File: src/rtl/lectura_datos_vga_pkg.sv
// rtl/lectura_datos_vga_pkg.sv - shared VGA timing, image size and RGB332 layout (VGA_PATTERN_EN adds bar index)
package lectura_datos_vga_pkg;

    localparam int IMG_W      = 160;
    localparam int IMG_H      = 120;
    localparam int SCALE_LOG2 = 2;
    localparam int AW         = 15;
    localparam int CW         = 10;

    localparam logic [CW-1:0] H_ACT_DEF  = 10'd640;
    localparam logic [CW-1:0] H_FP_DEF   = 10'd16;
    localparam logic [CW-1:0] H_SYNC_DEF = 10'd96;
    localparam logic [CW-1:0] H_BP_DEF   = 10'd48;
    localparam logic [CW-1:0] H_TOTAL    = H_ACT_DEF + H_FP_DEF + H_SYNC_DEF + H_BP_DEF;

    localparam logic [CW-1:0] V_ACT_DEF  = 10'd480;
    localparam logic [CW-1:0] V_FP_DEF   = 10'd10;
    localparam logic [CW-1:0] V_SYNC_DEF = 10'd2;
    localparam logic [CW-1:0] V_BP_DEF   = 10'd33;
    localparam logic [CW-1:0] V_TOTAL    = V_ACT_DEF + V_FP_DEF + V_SYNC_DEF + V_BP_DEF;

    // RGB332 layout {R[2:0],G[2:0],B[1:0]}: MSB position of each field
    localparam int R_MSB = 7;
    localparam int G_MSB = 4;
    localparam int B_MSB = 1;

    typedef struct packed {
        logic       hs;
        logic       vs;
        logic       act;
        logic       fe;
`ifdef VGA_PATTERN_EN
        logic [2:0] bar;
`endif
    } vga_ctl_t;

    localparam vga_ctl_t CTL_IDLE = '{hs: 1'b1, vs: 1'b1, default: '0};

    // Replicate the high bits into the low bits so full-scale codes map to 0xF
    function automatic logic [11:0] rgb332_to_444(input logic [7:0] d);
        return {d[R_MSB -: 3], d[R_MSB], d[G_MSB -: 3], d[G_MSB], d[B_MSB -: 2], d[B_MSB -: 2]};
    endfunction

endpackage

File: src/rtl/lectura_datos_vga_if.sv
// rtl/lectura_datos_vga_if.sv - frame RAM read port and VGA output bundle (VGA_PATTERN_EN adds PATTERN)
interface lectura_datos_vga_if;
    import lectura_datos_vga_pkg::*;

    logic [7:0]    DP_RAM_data_out;
    logic [AW-1:0] DP_RAM_addr_out;
    logic          VGA_HS;
    logic          VGA_VS;
    logic [3:0]    VGA_R;
    logic [3:0]    VGA_G;
    logic [3:0]    VGA_B;
    logic          FRAME_END;

`ifdef VGA_PATTERN_EN
    logic          PATTERN;

    modport master (
        input  DP_RAM_data_out, PATTERN,
        output DP_RAM_addr_out, VGA_HS, VGA_VS, VGA_R, VGA_G, VGA_B, FRAME_END
    );
    modport slave (
        output DP_RAM_data_out, PATTERN,
        input  DP_RAM_addr_out, VGA_HS, VGA_VS, VGA_R, VGA_G, VGA_B, FRAME_END
    );
`else
    modport master (
        input  DP_RAM_data_out,
        output DP_RAM_addr_out, VGA_HS, VGA_VS, VGA_R, VGA_G, VGA_B, FRAME_END
    );
    modport slave (
        output DP_RAM_data_out,
        input  DP_RAM_addr_out, VGA_HS, VGA_VS, VGA_R, VGA_G, VGA_B, FRAME_END
    );
`endif

endinterface

File: src/rtl/vga_sync_gen.sv
// rtl/vga_sync_gen.sv - hc/vc raster counters with raw (undelayed) HS/VS/active decode
module vga_sync_gen
    import lectura_datos_vga_pkg::*;
#(
    parameter logic [CW-1:0] H_ACT  = H_ACT_DEF,
    parameter logic [CW-1:0] H_FP   = H_FP_DEF,
    parameter logic [CW-1:0] H_SYNC = H_SYNC_DEF,
    parameter logic [CW-1:0] H_BP   = H_BP_DEF,
    parameter logic [CW-1:0] V_ACT  = V_ACT_DEF,
    parameter logic [CW-1:0] V_FP   = V_FP_DEF,
    parameter logic [CW-1:0] V_SYNC = V_SYNC_DEF,
    parameter logic [CW-1:0] V_BP   = V_BP_DEF
) (
    input  logic          clk_i,
    input  logic          rst_i,
    output logic [CW-1:0] hc_o,
    output logic [CW-1:0] vc_o,
    output logic          hs_o,
    output logic          vs_o,
    output logic          active_o
);

    localparam logic [CW-1:0] HS_START = H_ACT + H_FP;
    localparam logic [CW-1:0] HS_END   = HS_START + H_SYNC;
    localparam logic [CW-1:0] H_LAST   = HS_END + H_BP - CW'(1);
    localparam logic [CW-1:0] VS_START = V_ACT + V_FP;
    localparam logic [CW-1:0] VS_END   = VS_START + V_SYNC;
    localparam logic [CW-1:0] V_LAST   = VS_END + V_BP - CW'(1);

    logic [CW-1:0] hc_q, hc_d;
    logic [CW-1:0] vc_q, vc_d;

    always_comb begin
        hc_d = hc_q + CW'(1);
        vc_d = vc_q;
        if (hc_q == H_LAST) begin
            hc_d = '0;
            vc_d = (vc_q == V_LAST) ? '0 : vc_q + CW'(1);
        end
    end

    always_ff @(posedge clk_i) begin
        if (rst_i) begin
            hc_q <= '0;
            vc_q <= '0;
        end else begin
            hc_q <= hc_d;
            vc_q <= vc_d;
        end
    end

    assign hc_o     = hc_q;
    assign vc_o     = vc_q;
    assign hs_o     = !((hc_q >= HS_START) && (hc_q < HS_END));
    assign vs_o     = !((vc_q >= VS_START) && (vc_q < VS_END));
    assign active_o = (hc_q < H_ACT) && (vc_q < V_ACT);

endmodule

File: src/rtl/lectura_datos_vga.sv
// rtl/lectura_datos_vga.sv - frame buffer reader: 4x4 upscale to 640x480 VGA, 3-clock aligned pipeline (VGA_PATTERN_EN adds colour bars)
module lectura_datos_vga
    import lectura_datos_vga_pkg::*;
#(
    parameter logic [CW-1:0] H_ACT  = H_ACT_DEF,
    parameter logic [CW-1:0] H_FP   = H_FP_DEF,
    parameter logic [CW-1:0] H_SYNC = H_SYNC_DEF,
    parameter logic [CW-1:0] H_BP   = H_BP_DEF,
    parameter logic [CW-1:0] V_ACT  = V_ACT_DEF,
    parameter logic [CW-1:0] V_FP   = V_FP_DEF,
    parameter logic [CW-1:0] V_SYNC = V_SYNC_DEF,
    parameter logic [CW-1:0] V_BP   = V_BP_DEF
) (
    input  logic                CLK,
    input  logic                RST,
    lectura_datos_vga_if.master vga
);

    logic [CW-1:0] hc, vc;
    logic          hs_raw, vs_raw, act_raw;

    vga_sync_gen #(
        .H_ACT (H_ACT),  .H_FP (H_FP),  .H_SYNC (H_SYNC), .H_BP (H_BP),
        .V_ACT (V_ACT),  .V_FP (V_FP),  .V_SYNC (V_SYNC), .V_BP (V_BP)
    ) u_sync (
        .clk_i    (CLK),
        .rst_i    (RST),
        .hc_o     (hc),
        .vc_o     (vc),
        .hs_o     (hs_raw),
        .vs_o     (vs_raw),
        .active_o (act_raw)
    );

    logic [AW-1:0] addr_q, addr_d;
    vga_ctl_t      ctl_d, s1_q, s2_q;
    logic          hs_q, vs_q, fe_q;
    logic [11:0]   rgb_q, rgb_d;

`ifdef VGA_PATTERN_EN
    localparam logic [CW-1:0] BAR_W = H_ACT >> 3;

    function automatic logic [2:0] bar_of(input logic [CW-1:0] h);
        bar_of = 3'd0;
        for (int k = 1; k < 8; k++) begin
            if (h >= CW'(k) * BAR_W) bar_of = 3'(k);
        end
    endfunction
`endif

    always_comb begin
        ctl_d     = CTL_IDLE;
        ctl_d.hs  = hs_raw;
        ctl_d.vs  = vs_raw;
        ctl_d.act = act_raw;
        ctl_d.fe  = (hc == '0) && (vc == V_ACT);
`ifdef VGA_PATTERN_EN
        ctl_d.bar = bar_of(hc);
`endif
        // Blanking keeps the last address so the RAM port sees no spurious reads
        addr_d = addr_q;
        if (act_raw) begin
            addr_d = AW'(vc >> SCALE_LOG2) * AW'(IMG_W) + AW'(hc >> SCALE_LOG2);
        end
    end

    // RAM data for the pixel in s2 arrives this cycle
    always_comb begin
        rgb_d = '0;
        if (s2_q.act) begin
`ifdef VGA_PATTERN_EN
            if (vga.PATTERN) begin
                rgb_d = {{4{s2_q.bar[2]}}, {4{s2_q.bar[1]}}, {4{s2_q.bar[0]}}};
            end else begin
                rgb_d = rgb332_to_444(vga.DP_RAM_data_out);
            end
`else
            rgb_d = rgb332_to_444(vga.DP_RAM_data_out);
`endif
        end
    end

    always_ff @(posedge CLK) begin
        if (RST) begin
            addr_q <= '0;
            s1_q   <= CTL_IDLE;
            s2_q   <= CTL_IDLE;
            hs_q   <= 1'b1;
            vs_q   <= 1'b1;
            fe_q   <= 1'b0;
            rgb_q  <= '0;
        end else begin
            addr_q <= addr_d;
            s1_q   <= ctl_d;
            s2_q   <= s1_q;
            hs_q   <= s2_q.hs;
            vs_q   <= s2_q.vs;
            fe_q   <= s2_q.fe;
            rgb_q  <= rgb_d;
        end
    end

    assign vga.DP_RAM_addr_out = addr_q;
    assign vga.VGA_HS          = hs_q;
    assign vga.VGA_VS          = vs_q;
    assign vga.FRAME_END       = fe_q;
    assign vga.VGA_R           = rgb_q[11:8];
    assign vga.VGA_G           = rgb_q[7:4];
    assign vga.VGA_B           = rgb_q[3:0];

endmodule

File: src/flat_wrapper.sv
// flat-port wrapper written by rule: the top's interface ports become plain ports
module lectura_datos_vga_flat import lectura_datos_vga_pkg::*;
#(
    parameter logic [CW-1:0] H_ACT  = H_ACT_DEF,
    parameter logic [CW-1:0] H_FP   = H_FP_DEF,
    parameter logic [CW-1:0] H_SYNC = H_SYNC_DEF,
    parameter logic [CW-1:0] H_BP   = H_BP_DEF,
    parameter logic [CW-1:0] V_ACT  = V_ACT_DEF,
    parameter logic [CW-1:0] V_FP   = V_FP_DEF,
    parameter logic [CW-1:0] V_SYNC = V_SYNC_DEF,
    parameter logic [CW-1:0] V_BP   = V_BP_DEF
)
  (CLK, RST, vga_DP_RAM_data_out, vga_DP_RAM_addr_out, vga_VGA_HS, vga_VGA_VS, vga_VGA_R, vga_VGA_G, vga_VGA_B, vga_FRAME_END);
  lectura_datos_vga_if vga_i ();
  input  logic CLK;
  input  logic RST;
  input wire logic [$bits(vga_i.DP_RAM_data_out)-1:0] vga_DP_RAM_data_out;
  output wire logic [$bits(vga_i.DP_RAM_addr_out)-1:0] vga_DP_RAM_addr_out;
  output wire logic [$bits(vga_i.VGA_HS)-1:0] vga_VGA_HS;
  output wire logic [$bits(vga_i.VGA_VS)-1:0] vga_VGA_VS;
  output wire logic [$bits(vga_i.VGA_R)-1:0] vga_VGA_R;
  output wire logic [$bits(vga_i.VGA_G)-1:0] vga_VGA_G;
  output wire logic [$bits(vga_i.VGA_B)-1:0] vga_VGA_B;
  output wire logic [$bits(vga_i.FRAME_END)-1:0] vga_FRAME_END;
  assign vga_i.DP_RAM_data_out = vga_DP_RAM_data_out;
  assign vga_DP_RAM_addr_out = vga_i.DP_RAM_addr_out;
  assign vga_VGA_HS = vga_i.VGA_HS;
  assign vga_VGA_VS = vga_i.VGA_VS;
  assign vga_VGA_R = vga_i.VGA_R;
  assign vga_VGA_G = vga_i.VGA_G;
  assign vga_VGA_B = vga_i.VGA_B;
  assign vga_FRAME_END = vga_i.FRAME_END;
  lectura_datos_vga #(.H_ACT(H_ACT), .H_FP(H_FP), .H_SYNC(H_SYNC), .H_BP(H_BP), .V_ACT(V_ACT), .V_FP(V_FP), .V_SYNC(V_SYNC), .V_BP(V_BP)) u_core (.CLK(CLK), .RST(RST), .vga(vga_i));
endmodule
File: config.mk
export PLATFORM = asap7
export DESIGN_NAME = lectura_datos_vga_flat
export DESIGN_NICKNAME = d
export VERILOG_FILES = /design/src/rtl/lectura_datos_vga_pkg.sv /design/src/rtl/lectura_datos_vga_if.sv /design/src/rtl/vga_sync_gen.sv /design/src/rtl/lectura_datos_vga.sv /design/src/flat_wrapper.sv
export SDC_FILE = /design/constraint.sdc
export NUM_CORES = 1
export LEC_CHECK = 0
export BUFFER_PORTS_ARGS = -buffer_cell BUFx4_ASAP7_75t_R
export CORE_MARGIN = 1
export CORE_UTILIZATION = 55
export CORNER = BC
export DETAILED_ROUTE_END_ITERATION = 6
export PLACE_DENSITY = 0.78
export SETUP_SLACK_MARGIN = 20.0
export SLEW_MARGIN = 30
export SYNTH_ARGS = -nofsm -noshare
export SYNTH_HDL_FRONTEND = slang
export SYNTH_HIERARCHICAL = 1
export SYNTH_MINIMUM_KEEP_SIZE = 0
export SYNTH_SLANG_ARGS = --single-unit
File: constraint.sdc
# times in ps, capacitances in fF
create_clock -name CLK -period 389 [get_ports CLK]
set_input_delay 19.45 -clock CLK [delete_from_list [all_inputs] [get_ports CLK]]
set_output_delay 19.45 -clock CLK [all_outputs]
set_load 1 [all_outputs]
* Yosys cells after proc, flatten, opt, wreduce, memory -nomap -nowiden
Cells that the tools add are included.
** Storage, ports and cells
- Flip-flop bits (word level) :: 58
- Bits of input ports :: 10
- Output and inout bits :: 30
- Word-level logic and storage cells :: 39
** Cells by class
- $add $sub $neg :: 3
- Multiply operators :: 1
- Order comparisons :: 6
- Equal/unequal tests :: 3
- Muxes and demuxes :: 1
- Bitwise operators :: 1
- Reductions and logical operators :: 9
** Operators with widths (count)
- 10-bit by 1-bit adder with 10-bit output, second input constant :: 2
- 10-bit equality test, second input constant :: 2
- 10-bit less-than comparator, second input constant :: 2
- 10-bit by 9-bit less-than comparator with 1-bit output, second input constant :: 2
- 15-bit by 8-bit adder with 15-bit output :: 1
- 10-bit by 9-bit equality test with 1-bit output, second input constant :: 1
- 10-bit greater-or-equal comparator, second input constant :: 1
- 10-bit by 9-bit greater-or-equal comparator with 1-bit output, second input constant :: 1
- 10-bit logical NOT :: 1
- 8-bit by 3-bit multiplier with 10-bit output, second input constant :: 1
- 10-bit 2-to-1 mux :: 1
- 1-bit logical AND :: 4
- 2-bit OR reduction :: 2
- 1-bit logical NOT :: 2
- 1-bit inverter :: 1

* Logic depth before layout (Yosys ltp)
- Depth after elaboration :: 3
- Depth in mapped cells :: 11
- Depth with buffers taken out :: 10

* Cells and area by module
The synthesis kept the hierarchy.
** Modules (own cells, without submodules)
- lectura_datos_vga :: times used 1, cells each 215, area an instance 27.323 um^2, seq. area each 9.914 um^2
- vga_sync_gen :: times used 1, cells each 124, area an instance 15.047 um^2, seq. area each 5.832 um^2

* Worst setup path before layout
OpenSTA, ideal clock, no wires.
- Kind :: register to register
- Start :: register u_core.u_sync.vc_q[4] (netlist: u_core/u_sync/vc_o[4])
- End :: register u_core.addr_q[13] (netlist: u_core/vga.DP_RAM_addr_out[13])
- Setup time :: 9.1 ps
- Arrival :: 302.1 ps
- Required time :: 379.9 ps
- Slack :: 77.8 ps
- Stages on the path, launching flop included :: 12
- Path buffers :: 1
- Period minus slack after synthesis :: 311.2 ps
- Path through :: DFFHQNx1 -> INVx1 -> BUFx2 -> AND2x2 -> FAx1 -> INVx2 -> OA211x2 -> OA21x2 -> AO21x1 -> XNOR2x2 -> OA211x2 -> AO221x2
** Between the ends
- Longest elaborated chain between the ends :: 2
- Elaborated cells on any way between the ends :: 4
- Those cells by class :: 1 x add/sub; 1 x mul; 1 x order compare; 1 x reduce/logical
** Ends and longest elaborated chain
- start, declared :: RTL line vga_sync_gen.sv:31 : logic [CW-1:0] vc_q, vc_d;
- start signal, assigned :: RTL line vga_sync_gen.sv:48 : vc_q <= vc_d;
- 8-bit by 3-bit multiplier with 10-bit output or 10-bit by 9-bit less-than comparator with 1-bit output (tied branches) :: RTL line lectura_datos_vga.sv:63, vga_sync_gen.sv:56
- 15-bit by 8-bit adder with 15-bit output or 1-bit logical AND (tied branches) :: RTL line lectura_datos_vga.sv:63, vga_sync_gen.sv:56
- end signal, assigned :: RTL line lectura_datos_vga.sv:93 : addr_q <= addr_d;
- end, declared :: RTL line lectura_datos_vga.sv:35 : logic [AW-1:0] addr_q, addr_d;
Several ways; a longest one is shown, not always the timed one.
A chain may end at the register's enable or synchronous reset.

* Final worst setup path
- Start :: register u_core.u_sync.vc_q[5] (netlist: u_core/u_sync/vc_o[5])
- End :: register u_core.addr_q[13] (netlist: u_core/vga.DP_RAM_addr_out[13])
Same word-level chain as after synthesis.

==> impl_metrics.toml <==
[clock_tree]
cts.sinks = 54
clock_path_buffers = 2
clk_pin_slew_ps = 41
cts-root-buf = "BUFx2"
tritoncts = "done"
clk_latency_ps = 45
cts.htree.levels = 2
numCtsBuffers = 5

[critical_path]
endpoint = "u_core/vga.DP_RAM_addr_out[13]"
rrSetupSlack_ps = 73
critical_path_arrival_ps = 360
crit_fanout = 13
rr_startpoint = "u_core/u_sync/vc_o[5]"
cp-startpoint = "u_core/u_sync/vc_o[5]"
reg2regPathDepth = 9
r2r-end = "u_core/vga.DP_RAM_addr_out[13]"
end_kind = "flip-flop"
worstPathRequired_ps = 433
critPathLaunchType = "flip-flop"
critical_path_class = "flip-flop to flip-flop"

[run]
cap_violations = 0

[routing]
ant_nets = 0
drt_iter0_drc = 68
wl_um = 683
post_drt_wl_per_cell_um = 1.528
via_per_inst = 6.289
dr_total_vias = 2811
dr.pass1.iters = 4
drcViolationCount = 0

[placement]
place_area_um2 = 46.34
portBuffers = 39
dp_hpwl_um = 502.5
place_congestion = 0.4907

[hold_path]
hold_path_class = "primary input to flip-flop"

[final_layout]
final_nets = 396
multi_input_area_um2 = 21.75
finalInstanceArea_um2 = 48.29
nFillCells = 396
seq_area_um2 = 15.75
diodes = 0
drive_above_1_share_pct = 38.64
utilization_pct = 63.89
syn_to_final_growth_pct = 13.97

[floorplanning]
pin_count = 40
die_h_um = 10.78
fp-row-count = 32
dieWidth_um = 10.78
initial_core_util_pct = 56.06
dieArea_um2 = 116.1
core_um2 = 75.58

[yosys]
synth-async-reset-ratio_pct = 0
synth_seq_area_share_pct = 37.16
syn_area_um2 = 42.37
ys_types = 38
ys_warn_count = 34
synthFlopType = "DFFHQNx1"
avgSynthCellArea_um2 = 0.1250
synth_cells = 339
syn_nets = 353
synth-seq-cells = 54

[timing]
hold-worst-slack_ps = 6.129
fin_skew_ps = 5.190
fin_crit_sh_pct = 81.19
fin_crit_ps = 315.8
hold_viol = 0
final.setup.tns_ps = 0
max_freq_mhz = 3166
slew_violations = 0
worst_pin_slew_ps = 120.3
setup_violations = 0
rsz0062_at_grt = "false"
max-slew-margin-rel_pct = 62.42

[pwr]
ir_worst_vdd_mv = 2.460
p_leak_nw = 33.22
powerDensity_nw_per_um2 = 7011

[global_routing]
gr-total-overflow = 0
grt_pass1_wl_um = 1124
track_usage_pct = 7.308
grt_pass1_vias = 2634
grt_start_max_net_pins = 21

[status]
outcome = "completed"
-- synthesized netlist by cell type, types with 5 or more instances --
cell | instances | area [um^2]
BUFx2 | 15 | 1.094
OAI21x1 | 6 | 0.6998
DFFHQNx1 | 54 | 15.75
XOR2x2 | 5 | 0.8019
AND2x2 | 24 | 2.100
OA21x2 | 8 | 0.8165
OR2x2 | 6 | 0.5249
OR4x1 | 9 | 0.9185
AND3x1 | 18 | 1.575
AO21x1 | 11 | 0.9623
XNOR2x2 | 14 | 2.245
OA211x2 | 18 | 2.100
OR5x1 | 6 | 0.6998
INVx1 | 65 | 2.843
NAND2x1 | 21 | 1.837
NOR2x1 | 7 | 0.6124
OR3x1 | 15 | 1.312
-- per-stage QoR --
stage / cells / setup WS [ps] / power, mW
after floorplan: 339 / 77.78 / 0.2311
after global placement: 422 / 82.48 / 0.2371
after detailed placement: 422 / 77.32 / 0.2374
after CTS: 440 / 76.71 / 0.3392
after global routing: 447 / 68.66 / 0.3475
final: 447 / 73.18 / 0.3386
-- cells in the final DEF (no fill, tap or decap), drive strengths merged, types with 8 or more instances in the layout --
cell type  count
INV           69
OA211         18
BUF           62
AND3          18
AND2          25
XNOR2         17
NOR2           8
OR3           16
OA21           8
NAND2         21
OR4            9
DFFHQN        54
AO21          11
-- sequential cells by signal, indices dropped and copies added, names as in the netlist --
| signal | flops |
|---|---|
| u_core/vga.DP_RAM_addr_out | 15 |
| u_core/s1_q | 4 |
| u_core/vga.VGA_VS | 1 |
| u_core/u_sync/vc_o | 10 |
| u_core/vga.FRAME_END | 1 |
| u_core/vga.VGA_HS | 1 |
| u_core/u_sync/hc_o | 10 |
| u_core/s2_q | 4 |
| u_core/rgb_q | 8 |
-- per-layer routing --
layer  wire (um)  global-route usage, %  vias to the layer above
M2           272                  16.69                     1494
M7             0                      0                        -
M5            12                  1.556                        0
M3           335                  14.94                      130
M4            63                  2.317                       15
M6             0                      0                        0
M1             -                      -                     1172
-- cell families (layout without fill, tap and decap cells) --
kind of cell	Yosys count	in the layout	share of synthesized area, %
DFF	54	54	37.16
buffers and inverters	87	131	11.49
AOI/OAI and AO/OA	53	53	14.38
adders and majority gates	5	5	2.237
and+or+nand+nor	118	118	26.29
xor gates and xnor gates	22	22	8.431
-- worst min-delay path by stage --
stage	from	to	slack [ps]	cells past startpoint
detailed placement	u_core/s1_q[2]	u_core/s2_q[2]	31	1
global placement	u_core/s1_q[2]	u_core/s2_q[2]	31	1
CTS	vga_DP_RAM_data_out[2]	u_core/rgb_q[5]	0.002	3
global route	RST	u_core/s2_q[0]	3	3
finish	RST	u_core/vga.DP_RAM_addr_out[11]	6	3
floorplan	vga_DP_RAM_data_out[6]	u_core/rgb_q[10]	22	1
-- timing repair --
| action | CTS | global route |
|---|---|---|
| endpoints found under the hold margin | 12 | 7 |
| hold buffers | 10 | 7 |
| setup buffers | 0 | 0 |
| gates resized for setup | 0 | 0 |
-- layout make-up --
cell class	instances	area share, %
multi-input combinational	198	45.05
sequential	54	32.61
timing repair buffer	57	10.99
inverter	66	6.008
tap	64	3.865
clock buffer	5	0.7548
clock inverter	3	0.7246
-- where the power goes --
group          leakage (nW)  internal (mW)  switching [mW]
clock                 0.511         0.0270          0.0781
sequential             8.62          0.211         0.00163
combinational          24.1         0.0123         0.00859
-- critical path, stage by stage (launching register included) --
cell and delay, ps:
DFFHQNx1 57, INVx1 39, FAx1 57, INVx2 23, OA211x2 29, OA21x2 17, AO21x1 17, XNOR2x2 24
OA211x2 23, AO221x2 25
Power figures use the tool's default switching activity.
